$ cat config.mk
export PLATFORM = ihp-sg13g2
export DESIGN_NAME = button_debouncer
export DESIGN_NICKNAME = d
export VERILOG_FILES = /design/src/rtl/button_debouncer.sv
export SDC_FILE = /design/constraint.sdc
export NUM_CORES = 1
export LEC_CHECK = 0
export BUFFER_PORTS_ARGS = -buffer_cell sg13g2_buf_2
export CORE_AREA = 20 20 116 100
export CTS_CLUSTER_SIZE = 6
export DETAILED_ROUTE_END_ITERATION = 12
export DIE_AREA = 0 0 136 120
export PLACE_DENSITY = 0.5
export SKIP_LAST_GASP = 1
export SLEW_MARGIN = 25
export SYNTH_ARGS = -nofsm -noshare
export SYNTH_HDL_FRONTEND = slang
export SYNTH_SLANG_ARGS = --single-unit
$ cat constraint.sdc
create_clock -name clk -period 3.3 [get_ports clk]
set_input_delay 0.495 -clock clk [delete_from_list [all_inputs] [get_ports clk]]
set_output_delay 0.495 -clock clk [all_outputs]
set_load 0.005 [all_outputs]
$ cat src/rtl/button_debouncer.sv
// ---------------------------------------------------------------------------
// button_debouncer
//
// Conditions one raw mechanical push-button for the system clock domain.
// The pad signal is brought in through a two-flop synchroniser, then a
// four-state stable-time filter accepts a new level only after
// STABLE_CYCLES consecutive identical synchronised samples. Accepted
// transitions produce a clean level and single-cycle press/release strobes.
//
// Parameters:
//   STABLE_CYCLES  consecutive samples needed to accept a level (>= 2)
//   CNT_W          filter counter width, 2**CNT_W > STABLE_CYCLES
//
// Ports:
//   clk            system clock
//   rst            asynchronous, active-high reset
//   btn_raw        raw pad input, asynchronous to clk, 1 = pressed
//   btn_level      debounced level (registered)
//   press_pulse    one-cycle strobe on accepted 0->1 (registered)
//   release_pulse  one-cycle strobe on accepted 1->0 (registered)
//   busy           high while a candidate transition is being filtered
//                  (registered)
// ---------------------------------------------------------------------------
module button_debouncer #(
  parameter int STABLE_CYCLES = 1000000,
  parameter int CNT_W         = 20
) (
  input  logic clk,
  input  logic rst,
  input  logic btn_raw,
  output logic btn_level,
  output logic press_pulse,
  output logic release_pulse,
  output logic busy
);

  // Last count value before acceptance; the counter never goes past it.
  localparam logic [CNT_W-1:0] CNT_LAST = CNT_W'(STABLE_CYCLES - 1);
  localparam logic [CNT_W-1:0] CNT_ZERO = '0;
  localparam logic [CNT_W-1:0] CNT_ONE  = CNT_W'(1);

  typedef enum logic [1:0] {
    ST_RELEASED      = 2'd0,
    ST_PRESS_CHECK   = 2'd1,
    ST_PRESSED       = 2'd2,
    ST_RELEASE_CHECK = 2'd3
  } state_t;

  // Synchroniser stages; only s2_q is used by the filter.
  logic s1_q;
  logic s2_q;

  state_t           state_q, state_d;
  logic [CNT_W-1:0] cnt_q,   cnt_d;
  logic             level_q, level_d;
  logic             press_q, press_d;
  logic             rel_q,   rel_d;
  logic             busy_q,  busy_d;

  // Two-flop synchroniser for the asynchronous pad input.
  always_ff @(posedge clk or posedge rst) begin
    if (rst) begin
      s1_q <= 1'b0;
      s2_q <= 1'b0;
    end else begin
      s1_q <= btn_raw;
      s2_q <= s1_q;
    end
  end

  // Filter state, counter and all output registers.
  always_ff @(posedge clk or posedge rst) begin
    if (rst) begin
      state_q <= ST_RELEASED;
      cnt_q   <= CNT_ZERO;
      level_q <= 1'b0;
      press_q <= 1'b0;
      rel_q   <= 1'b0;
      busy_q  <= 1'b0;
    end else begin
      state_q <= state_d;
      cnt_q   <= cnt_d;
      level_q <= level_d;
      press_q <= press_d;
      rel_q   <= rel_d;
      busy_q  <= busy_d;
    end
  end

  // Next-state, counter and output decode for the stable-time filter.
  always_comb begin
    state_d = state_q;
    cnt_d   = cnt_q;
    level_d = level_q;
    press_d = 1'b0;
    rel_d   = 1'b0;

    case (state_q)
      ST_RELEASED: begin
        level_d = 1'b0;
        if (s2_q) begin
          // The first differing sample already counts as sample one.
          state_d = ST_PRESS_CHECK;
          cnt_d   = CNT_ONE;
        end else begin
          cnt_d   = CNT_ZERO;
        end
      end

      ST_PRESS_CHECK: begin
        if (s2_q) begin
          if (cnt_q == CNT_LAST) begin
            state_d = ST_PRESSED;
            level_d = 1'b1;
            press_d = 1'b1;
            cnt_d   = CNT_ZERO;
          end else begin
            cnt_d   = cnt_q + CNT_ONE;
          end
        end else begin
          // A single opposite sample drops back to the stable state.
          state_d = ST_RELEASED;
          cnt_d   = CNT_ZERO;
        end
      end

      ST_PRESSED: begin
        level_d = 1'b1;
        if (!s2_q) begin
          state_d = ST_RELEASE_CHECK;
          cnt_d   = CNT_ONE;
        end else begin
          cnt_d   = CNT_ZERO;
        end
      end

      ST_RELEASE_CHECK: begin
        if (!s2_q) begin
          if (cnt_q == CNT_LAST) begin
            state_d = ST_RELEASED;
            level_d = 1'b0;
            rel_d   = 1'b1;
            cnt_d   = CNT_ZERO;
          end else begin
            cnt_d   = cnt_q + CNT_ONE;
          end
        end else begin
          state_d = ST_PRESSED;
          cnt_d   = CNT_ZERO;
        end
      end

      default: begin
        state_d = ST_RELEASED;
        cnt_d   = CNT_ZERO;
        level_d = 1'b0;
      end
    endcase

    // busy is registered from the next state so it tracks state_q exactly.
    busy_d = (state_d == ST_PRESS_CHECK) || (state_d == ST_RELEASE_CHECK);
  end

  assign btn_level     = level_q;
  assign press_pulse   = press_q;
  assign release_pulse = rel_q;
  assign busy          = busy_q;

endmodule

# == Word level (Yosys, flattened, before mapping) ==
# Index checks and enable logic that the tools add are counted.
# classes
n_addsub,1
eq_ne,10
mux,23
n_reduce_logical,3
# op_table
operator,count
20-bit case mux with 4 select lines,1
20-bit two-way mux,3
20-bit by 1-bit adder with 20-bit output (second input constant),1
20-bit equality test (second input constant),1
2-bit two-way mux,6
1-bit two-way mux,11
2-bit inequality test (second input constant),4
2-bit case mux with 4 select lines,1
2-bit equality test (second input constant),3
2-bit by 1-bit equality test with 1-bit output (second input constant),2
1-bit case mux with 4 select lines,1
4-bit AND reduction,1
2-bit zero test,1
1-bit logical OR,1
# word_totals
ff_bits,28
in_bits,3
out_inout_bits,4
wordCells,45

# == Depth between registers and ports, before layout ==
# Gate-level depths: netlist (run 1).
# logic_depth
depth_word,6
depth_mapped,5
depth_no_buf,4

# == Worst setup path after synthesis (run 1) ==
# No wires, ideal clock.
# synth_timing
path_kind,reg2reg
from,reg cnt_q[0]
to,reg cnt_q[19]
setup_ns,0.140
arrival_time_ns,1.057
required_time_ns,3.160
setup_slack_ns,2.103
path_stages_with_launch,6
n_path_buf,1
period_less_slack_ns,1.197
path_cell_list,dfrbpq_1 nand4_1 buf_1 nor4_2 mux2_1 nor4_1
# synth_between
elab_chain_len,4
elab_cells_between_ends,6
classes_between,add/sub (1); eq/ne (1); mux (4)
# synth_lines
element,line,source
"start, declared",54,"logic [CNT_W-1:0] cnt_q, cnt_d;"
"start signal, assigned",82,cnt_q <= cnt_d;
20-bit by 1-bit adder with 20-bit output / 20-bit equality test (equally long branches),n/a,
20-bit two-way mux (*),"112, 139",
20-bit two-way mux (on tied branches),"138, 111",
20-bit case mux with 4 select lines (*),98,case (state_q)
via cnt_d[19],54,
# Mark *: on every way through the listed nets, which the timed path passes. The rest lies on a longest branch.
# A chain may end at the register's enable or synchronous reset.

# == Worst setup path after layout (run 1) ==
# layout_timing
from,reg cnt_q[6]
to,reg cnt_q[19]
# The elaborated chain is that of the path after synthesis.

==> flow_summary_export.csv, run 1 <==
group,metric,value,unit
run_status,status,"finished, final reports clean",
logic_synthesis,syn-instance-count,143,
hold_path,hold_class,"reg -> reg",
clocking,cts_tree,"built",
power_and_ir_drop,p_switching,0.0795,mW
place,dp_hpwl,2710,um
global_route,grt_start_max_net_pins,9,
setup_path,crit_arrival,1440,ps
logic_synthesis,netlist_top_cells_count,"dfrbpq_1 (27), nor2_1 (17), inv_1 (12), xnor2_1 (12), nand3_1 (9)",
power_and_ir_drop,p_sw_frac,0.136,
hold_path,min_path_cells,0,
logic_synthesis,yosysTopAreaCell,"dfrbpq_1",
final_layout,drive_above_1_share,0.0949,
clocking,ctsResizeCount,0,
global_route,antenna_found_initial,0,
logic_synthesis,ys_warn_count,1,
routing,route.detailed.drc,0,
logic_synthesis,yosys_most_used_dff,"dfrbpq_1",
sta,rsz0062_at_grt,"no",
place,routabilityCongestion,0.463,
sta,clock_skew,7.35,ps
sta,tns,0,ps
clocking,insertion_delay,200,ps
final_layout,diodes,0,
sta,setup_slack,1910,ps
power_and_ir_drop,seq_power_share,0.764,
final_layout,instances_no_fill,158,
place,place_inst,152,
setup_path,worstPathMaxFanout,5,
power_and_ir_drop,p_per_area,218,mW/mm^2
global_route,grt_pass1_vias,1042,
sta,finalHoldViolations,0,
sta,hold_slack,198,ps
clocking,cts_buffer_depth,2,
run,cap_violations,0,
sta,slew_violations,0,
clocking,numCtsBuffers,5,
power_and_ir_drop,power_frac_clock,0.216,
place,pre_cts_slack,1910,ps
clocking,postCtsSetupRepairBufs,0,
global_route,grt_pass1_wl,6120,um
sta,setup_viol,0,
logic_synthesis,synth_nets,146,
floorplan,start_util,0.348,
final_layout,final_core_util,0.370,
logic_synthesis,yosysUniqueCellTypes,25,
clocking,path_clk_slew,50,ps
floorplan,rows,20,
power_and_ir_drop,peakVddDrop,1.33,mV
logic_synthesis,synth_most_common_cell,"dfrbpq_1",
clocking,cts_root_buf,"buf_4",
routing,drt.antenna.violating_nets,0,
logic_synthesis,ys_ff_latch,27,
global_route,overflow,0,
logic_synthesis,synth_top_area_share,0.526,
floorplan,io_pins,7,
sta,drv_fanout,0,
routing,via_per_inst,6.61,
routing,post_drt_wl_per_cell,23.7,um
routing,drt_iter0_markers,45,
sta,finalCritPeriodShare,0.421,
floorplan,die_y,120,um
power_and_ir_drop,p_leak,288,nW
logic_synthesis,yosys-top-cells-area,"dfrbpq_1 (53%), xnor2_1 (6.9%), nor2_1 (4.9%), nor4_2 (3.5%), nand3_1 (3.2%)",
sta,worst_slew_pin_slew,301,ps
routing,vias,1045,
routing,finalWirelength,3740,um
floorplan,die_x,136,um
floorplan,die_area,0.0163,mm^2
power_and_ir_drop,combPwrFrac,0.020,
logic_synthesis,seq_area_frac_synth,0.526,
clocking,cts_max_level,2,
global_route,track_usage,0.0337,
routing,drtPass1Iterations,4,
logic_synthesis,mappedNetlistArea,0.00252,mm^2
sta,slew_headroom,0.880,
clocking,cts_sinks,27,
setup_path,critPathLaunchType,"register",
setup_path,path_class,"reg -> reg",
place,placed_cell_area,0.00259,mm^2
setup_path,r2r_cells,4,
setup_path,critPathCaptureType,"register",
final_layout,layout.nets,162,
final_layout,syn2layout_area_growth,6.13,%
sta,timing.fmax,720,MHz
logic_synthesis,syn_avg_cell_area,17.6,um^2
sta,finalCriticalPeriod,1390,ps
place,io_buffers,6,
power_and_ir_drop,power.internal,0.503,mW
final_layout,n_fill_cell,474,
floorplan,design.core.area,0.00722,mm^2
setup_path,cp.required,3350,ps
clocking,cts_hold_buf,0,
floorplan,tap_cells,0,
final_layout,fin_area,0.00267,mm^2
power_and_ir_drop,finalPower,0.583,mW
==> kinds of logic (layout without fill, tap and decap cells) <==
| group | Yosys count | after routing | synth area share |
|---|---|---|---|
| AND/OR/NAND/NOR | 75 | 75 | 0.296 |
| flip-flops | 27 | 27 | 0.526 |
| XOR/XNOR | 15 | 15 | 0.0865 |
| buffers and inverters | 15 | 30 | 0.0346 |
| AO/OA/AOI/OAI | 7 | 7 | 0.0288 |
| multiplexers | 4 | 4 | 0.0288 |
==> cell type report <==
| cell class | instances | area (um^2) | area share |
|---|---|---|---|
| flip-flops and latches | 27 | 1320 | 0.495 |
| multi-input cells | 101 | 1110 | 0.414 |
| repair buffers | 12 | 98.0 | 0.0367 |
| clock buffers | 5 | 72.6 | 0.0272 |
| inverters | 12 | 65.3 | 0.0245 |
| clock inverters | 1 | 5.44 | 0.00204 |
==> final timing paths <==
path | from | end | slack [ps]
worst max-delay path | cnt_q[6] | cnt_q[19] | 1910
worst min-delay path | s1_q | s2_q | 200
worst max register to register | cnt_q[6] | cnt_q[19] | 1910
worst min register to register | s1_q | s2_q | 200
max in group asynchronous | rst | cnt_q[17] | 2150
min in group asynchronous | rst | cnt_q[6] | 630
==> placed cells by master (no fill, tap or decap), types with 2 or more instances in the layout <==
| cell | instances |
|---|---|
| buf_1 | 6 |
| xnor2_1 | 12 |
| a21oi_1 | 3 |
| buf_2 | 6 |
| nand3_1 | 9 |
| nor4_1 | 7 |
| o21ai_1 | 2 |
| and3_1 | 4 |
| inv_1 | 13 |
| xor2_1 | 3 |
| buf_4 | 5 |
| or2_1 | 2 |
| dfrbpq_1 | 27 |
| nor4_2 | 4 |
| nor3_1 | 7 |
| mux2_1 | 4 |
| nor2_1 | 17 |
| nand2b_1 | 2 |
| nand2_1 | 6 |
| and2_1 | 6 |
| nand4_1 | 7 |
==> flip-flops by register name, summed over array words and instances, names as in the netlist <==
| signal | flops |
|---|---|
| release_pulse | 1 |
| s2_q | 1 |
| s1_q | 1 |
| press_pulse | 1 |
| cnt_q | 20 |
| state_q | 2 |
| btn_level | 1 |
==> power groups by stage <==
stage	clock network, mW	registers, mW	logic (mW)
floorplan	0	0.451	0.00721
global placement	0	0.452	0.0116
detailed placement	0	0.452	0.0119
CTS	0.133	0.445	0.0120
global route	0.143	0.445	0.0132
finish	0.126	0.445	0.0115
==> layer usage <==
metal	global-route usage	routed length, um	part of all wire
Metal2	0.0794	1920	0.51
Metal3	0.0577	1750	0.47
Metal4	0	70	0.019
Metal5	0	0	0
==> worst max-delay path, stage by stage (launching register included) <==
cell and delay [ps]:
dfrbpq_1 240, nand4_1 300, nor4_2 340, mux2_1 230
nor4_1 130
Power figures use the tool's default switching activity.
==> run 2, diff against run 1 <==
- ABC_AREA: unset -> 1
- CORE_AREA: 20 20 116 100 -> 20 20 111 96
- DIE_AREA: 0 0 136 120 -> 0 0 131 116
- PLACE_DENSITY: 0.5 -> 0.52
- clock period: 3.3 -> 1.2 ns (I/O delays scaled with it)
==> run 2 against run 1 <==
Net effect:
- the flow now finishes with violations (negative setup slack)
- area after synthesis down 12%
- non-clock buffer count up 38
- sequential share of layout area down 1.6 points
- global-route usage up 0.15 points
- clock skew about the same
- cell area up 3.7%
- largest power group unchanged
- register-to-register slack worse by 2200 ps
- highest routed layer unchanged
- sequential cell count unchanged
- via count up 0.29%
- count of clock-buffer cells in the layout up 2
- die area down 6.9%
==> flow_summary_export.csv, run 2 <==
group,metric,value,unit
place,dp_hpwl,2680,um
final_layout,instances_no_fill,194,
logic_synthesis,muxShareOfSynthArea,0,
final_layout,top_register,"cnt_q",
sta,tns,-1680,ps
final_layout,fin_area,0.00277,mm^2
final_layout,diodes,0,
sta,worst_slew_pin_slew,227,ps
routing,vias,1048,
hold_path,hold_class,"in -> reg",
logic_synthesis,yosys-top-cells-area,"dfrbpq_1 (59%), nor2_1 (7.2%), inv_1 (6.4%), nor3_1 (6.1%), nor3_2 (4.4%)",
power_and_ir_drop,peakVddDrop,4.70,mV
setup_path,worstReg2RegStart,"cnt_q[0]",
final_layout,drive_above_1_share,0.211,
global_route,antenna_found_initial,0,
sta,rsz0062_at_grt,"yes",
final_layout,layout.nets,196,
setup_path,critPathCaptureType,"register",
global_route,grt_pass1_vias,1063,
logic_synthesis,synth_most_common_cell,"dfrbpq_1",
final_layout,syn2layout_area_growth,24.5,%
floorplan,rows,19,
place,io_buffers,6,
routing,drt.antenna.violating_nets,0,
logic_synthesis,yosysTopAreaCell,"dfrbpq_1",
floorplan,die_area,0.0152,mm^2
setup_path,critPathLaunch,"cnt_q[0]",
setup_path,path_class,"reg -> reg",
power_and_ir_drop,power.internal,1.41,mW
final_layout,largest_registers,"cnt_q (20), state_q (2)",
routing,drtPass1Iterations,3,
setup_path,critPathLaunchType,"register",
final_layout,final_core_util,0.425,
clocking,cts_hold_buf,0,
routing,finalWirelength,3720,um
floorplan,io_pins,7,
sta,hold_slack,63.1,ps
setup_path,crit_arrival,1550,ps
logic_synthesis,synth-xor-area-share,0.00653,
logic_synthesis,mappedNetlistArea,0.00222,mm^2
routing,via_per_inst,5.40,
floorplan,start_util,0.341,
logic_synthesis,seq_area_frac_synth,0.595,
floorplan,die_y,116,um
run_status,status,"finished, violations left",
sta,timing.fmax,683,MHz
floorplan,die_x,131,um
logic_synthesis,ys_warn_count,1,
logic_synthesis,synth_comb_area_leader,"simple AND/OR/NAND/NOR gates",
logic_synthesis,synth_nets,139,
clocking,numCtsBuffers,5,
power_and_ir_drop,power_frac_clock,0.223,
setup_path,cp.required,1280,ps
routing,post_drt_wl_per_cell,19.2,um
setup_path,worstPathMaxFanout,4,
logic_synthesis,syn_avg_cell_area,16.4,um^2
place,placed_cell_area,0.00249,mm^2
final_layout,n_fill_cell,408,
run,cap_violations,0,
place,pre_cts_slack,-291,ps
power_and_ir_drop,combPwrFrac,0.027,
logic_synthesis,synth_compound_area_frac,0.0408,
place,routabilityCongestion,0.472,
clocking,path_clk_slew,50,ps
final_layout,final_common_cell,"buf_1",
clocking,cts_root_buf,"buf_4",
power_and_ir_drop,p_switching,0.222,mW
logic_synthesis,yosys.area_share.simple,0.291,
clocking,cts_sinks,27,
sta,drv_fanout,0,
routing,route.detailed.drc,0,
global_route,grt_pass1_wl,6050,um
sta,clock_skew,7.22,ps
clocking,insertion_delay,200,ps
global_route,track_usage,0.0352,
sta,slew_violations,0,
logic_synthesis,yosysUniqueCellTypes,16,
floorplan,tap_cells,0,
global_route,overflow,0,
power_and_ir_drop,seq_power_share,0.750,
sta,finalCritPeriodShare,1.22,
logic_synthesis,syn-instance-count,136,
run_status,violations,"negative setup slack",
logic_synthesis,netlist_top_cells_count,"dfrbpq_1 (27), inv_1 (26), nor2_1 (22)",
sta,slew_headroom,0.910,
power_and_ir_drop,p_leak,243,nW
sta,setup_slack,-265,ps
clocking,cts_buffer_depth,2,
power_and_ir_drop,finalPower,1.63,mW
sta,finalHoldViolations,0,
power_and_ir_drop,p_sw_frac,0.136,
sta,setup_viol,8,
floorplan,design.core.area,0.00652,mm^2
final_layout,layout_common_cells,"buf_1 (42), dfrbpq_1 (24), inv_1 (23), nor2_1 (20), nor3_1 (12)",
logic_synthesis,ys_ff_latch,27,
power_and_ir_drop,p_per_area,590,mW/mm^2
global_route,grt_start_max_net_pins,9,
sta,finalCriticalPeriod,1460,ps
place,place_inst,171,
final_layout,largest_reg_flops,20,
clocking,cts_max_level,2,
routing,drt_iter0_markers,42,
logic_synthesis,synth_top_area_share,0.595,
hold_path,hold_start,"btn_raw",
logic_synthesis,yosys_most_used_dff,"dfrbpq_1",
clocking,cts_tree,"built",
==> run 2: final cells by class <==
class	count	area, um^2	area share
inverters	27	156	0.0564
clock buffers	7	87.1	0.0315
clock inverters	1	5.44	0.00197
flip-flops and latches	27	1330	0.480
repair buffers	50	386	0.140
multi-input cells	82	806	0.291
==> run 2: what timing repair did <==
item                       CTS  global route
setup endpoints to repair   12            15
pin swaps                    2             9
resized for setup            6            14
hold endpoints to repair     0             0
setup buffers               12             9
==> run 2: kinds of logic after synthesis <==
group / count (synthesis)
DFF: 27
and+or+nand+nor: 71
xor gates and xnor gates: 1
buffers and inverters: 27
AOI/OAI and AO/OA: 10
==> run 2: layer usage <==
| metal | wire, um | track usage | vias up |
|---|---|---|---|
| Metal5 | 0 | 0 | - |
| Metal4 | 36 | 0 | 0 |
| Metal3 | 1580 | 0.0580 | 8 |
| Metal2 | 2100 | 0.0862 | 457 |
| Metal1 | - | - | 583 |
==> run 2: power by group through the flow <==
stage	Combinational [mW]	Clock, mW	Sequential (mW)
global route	0.0499	0.407	1.22
detailed placement	0.0426	0	1.24
floorplan	0.0228	0	1.24
CTS	0.0434	0.373	1.22
global placement	0.0424	0	1.24
finish	0.0433	0.364	1.22
==> run 2: path summary, 6_finish.rpt <==
check	endpoint	slack, ps	depth (start not counted)
min reg2reg	s2_q	200	0
max in group asynchronous	cnt_q[5]	570	3
min in group asynchronous	s1_q	330	2
max reg2reg	cnt_q[17]	-260	11
min	s1_q	60	1
max	cnt_q[17]	-260	11
==> run 2: critical path, stage by stage (launching register included) <==
cell and delay, ps:
dfrbpq_2 200, nand2_2 60, nor3_2 80, nand4_1 170, nor3_2 120, nand4_1 180
nor3_2 110, nand3_1 100, buf_4 110, buf_1 70, o21ai_1 100, nor2_1 60
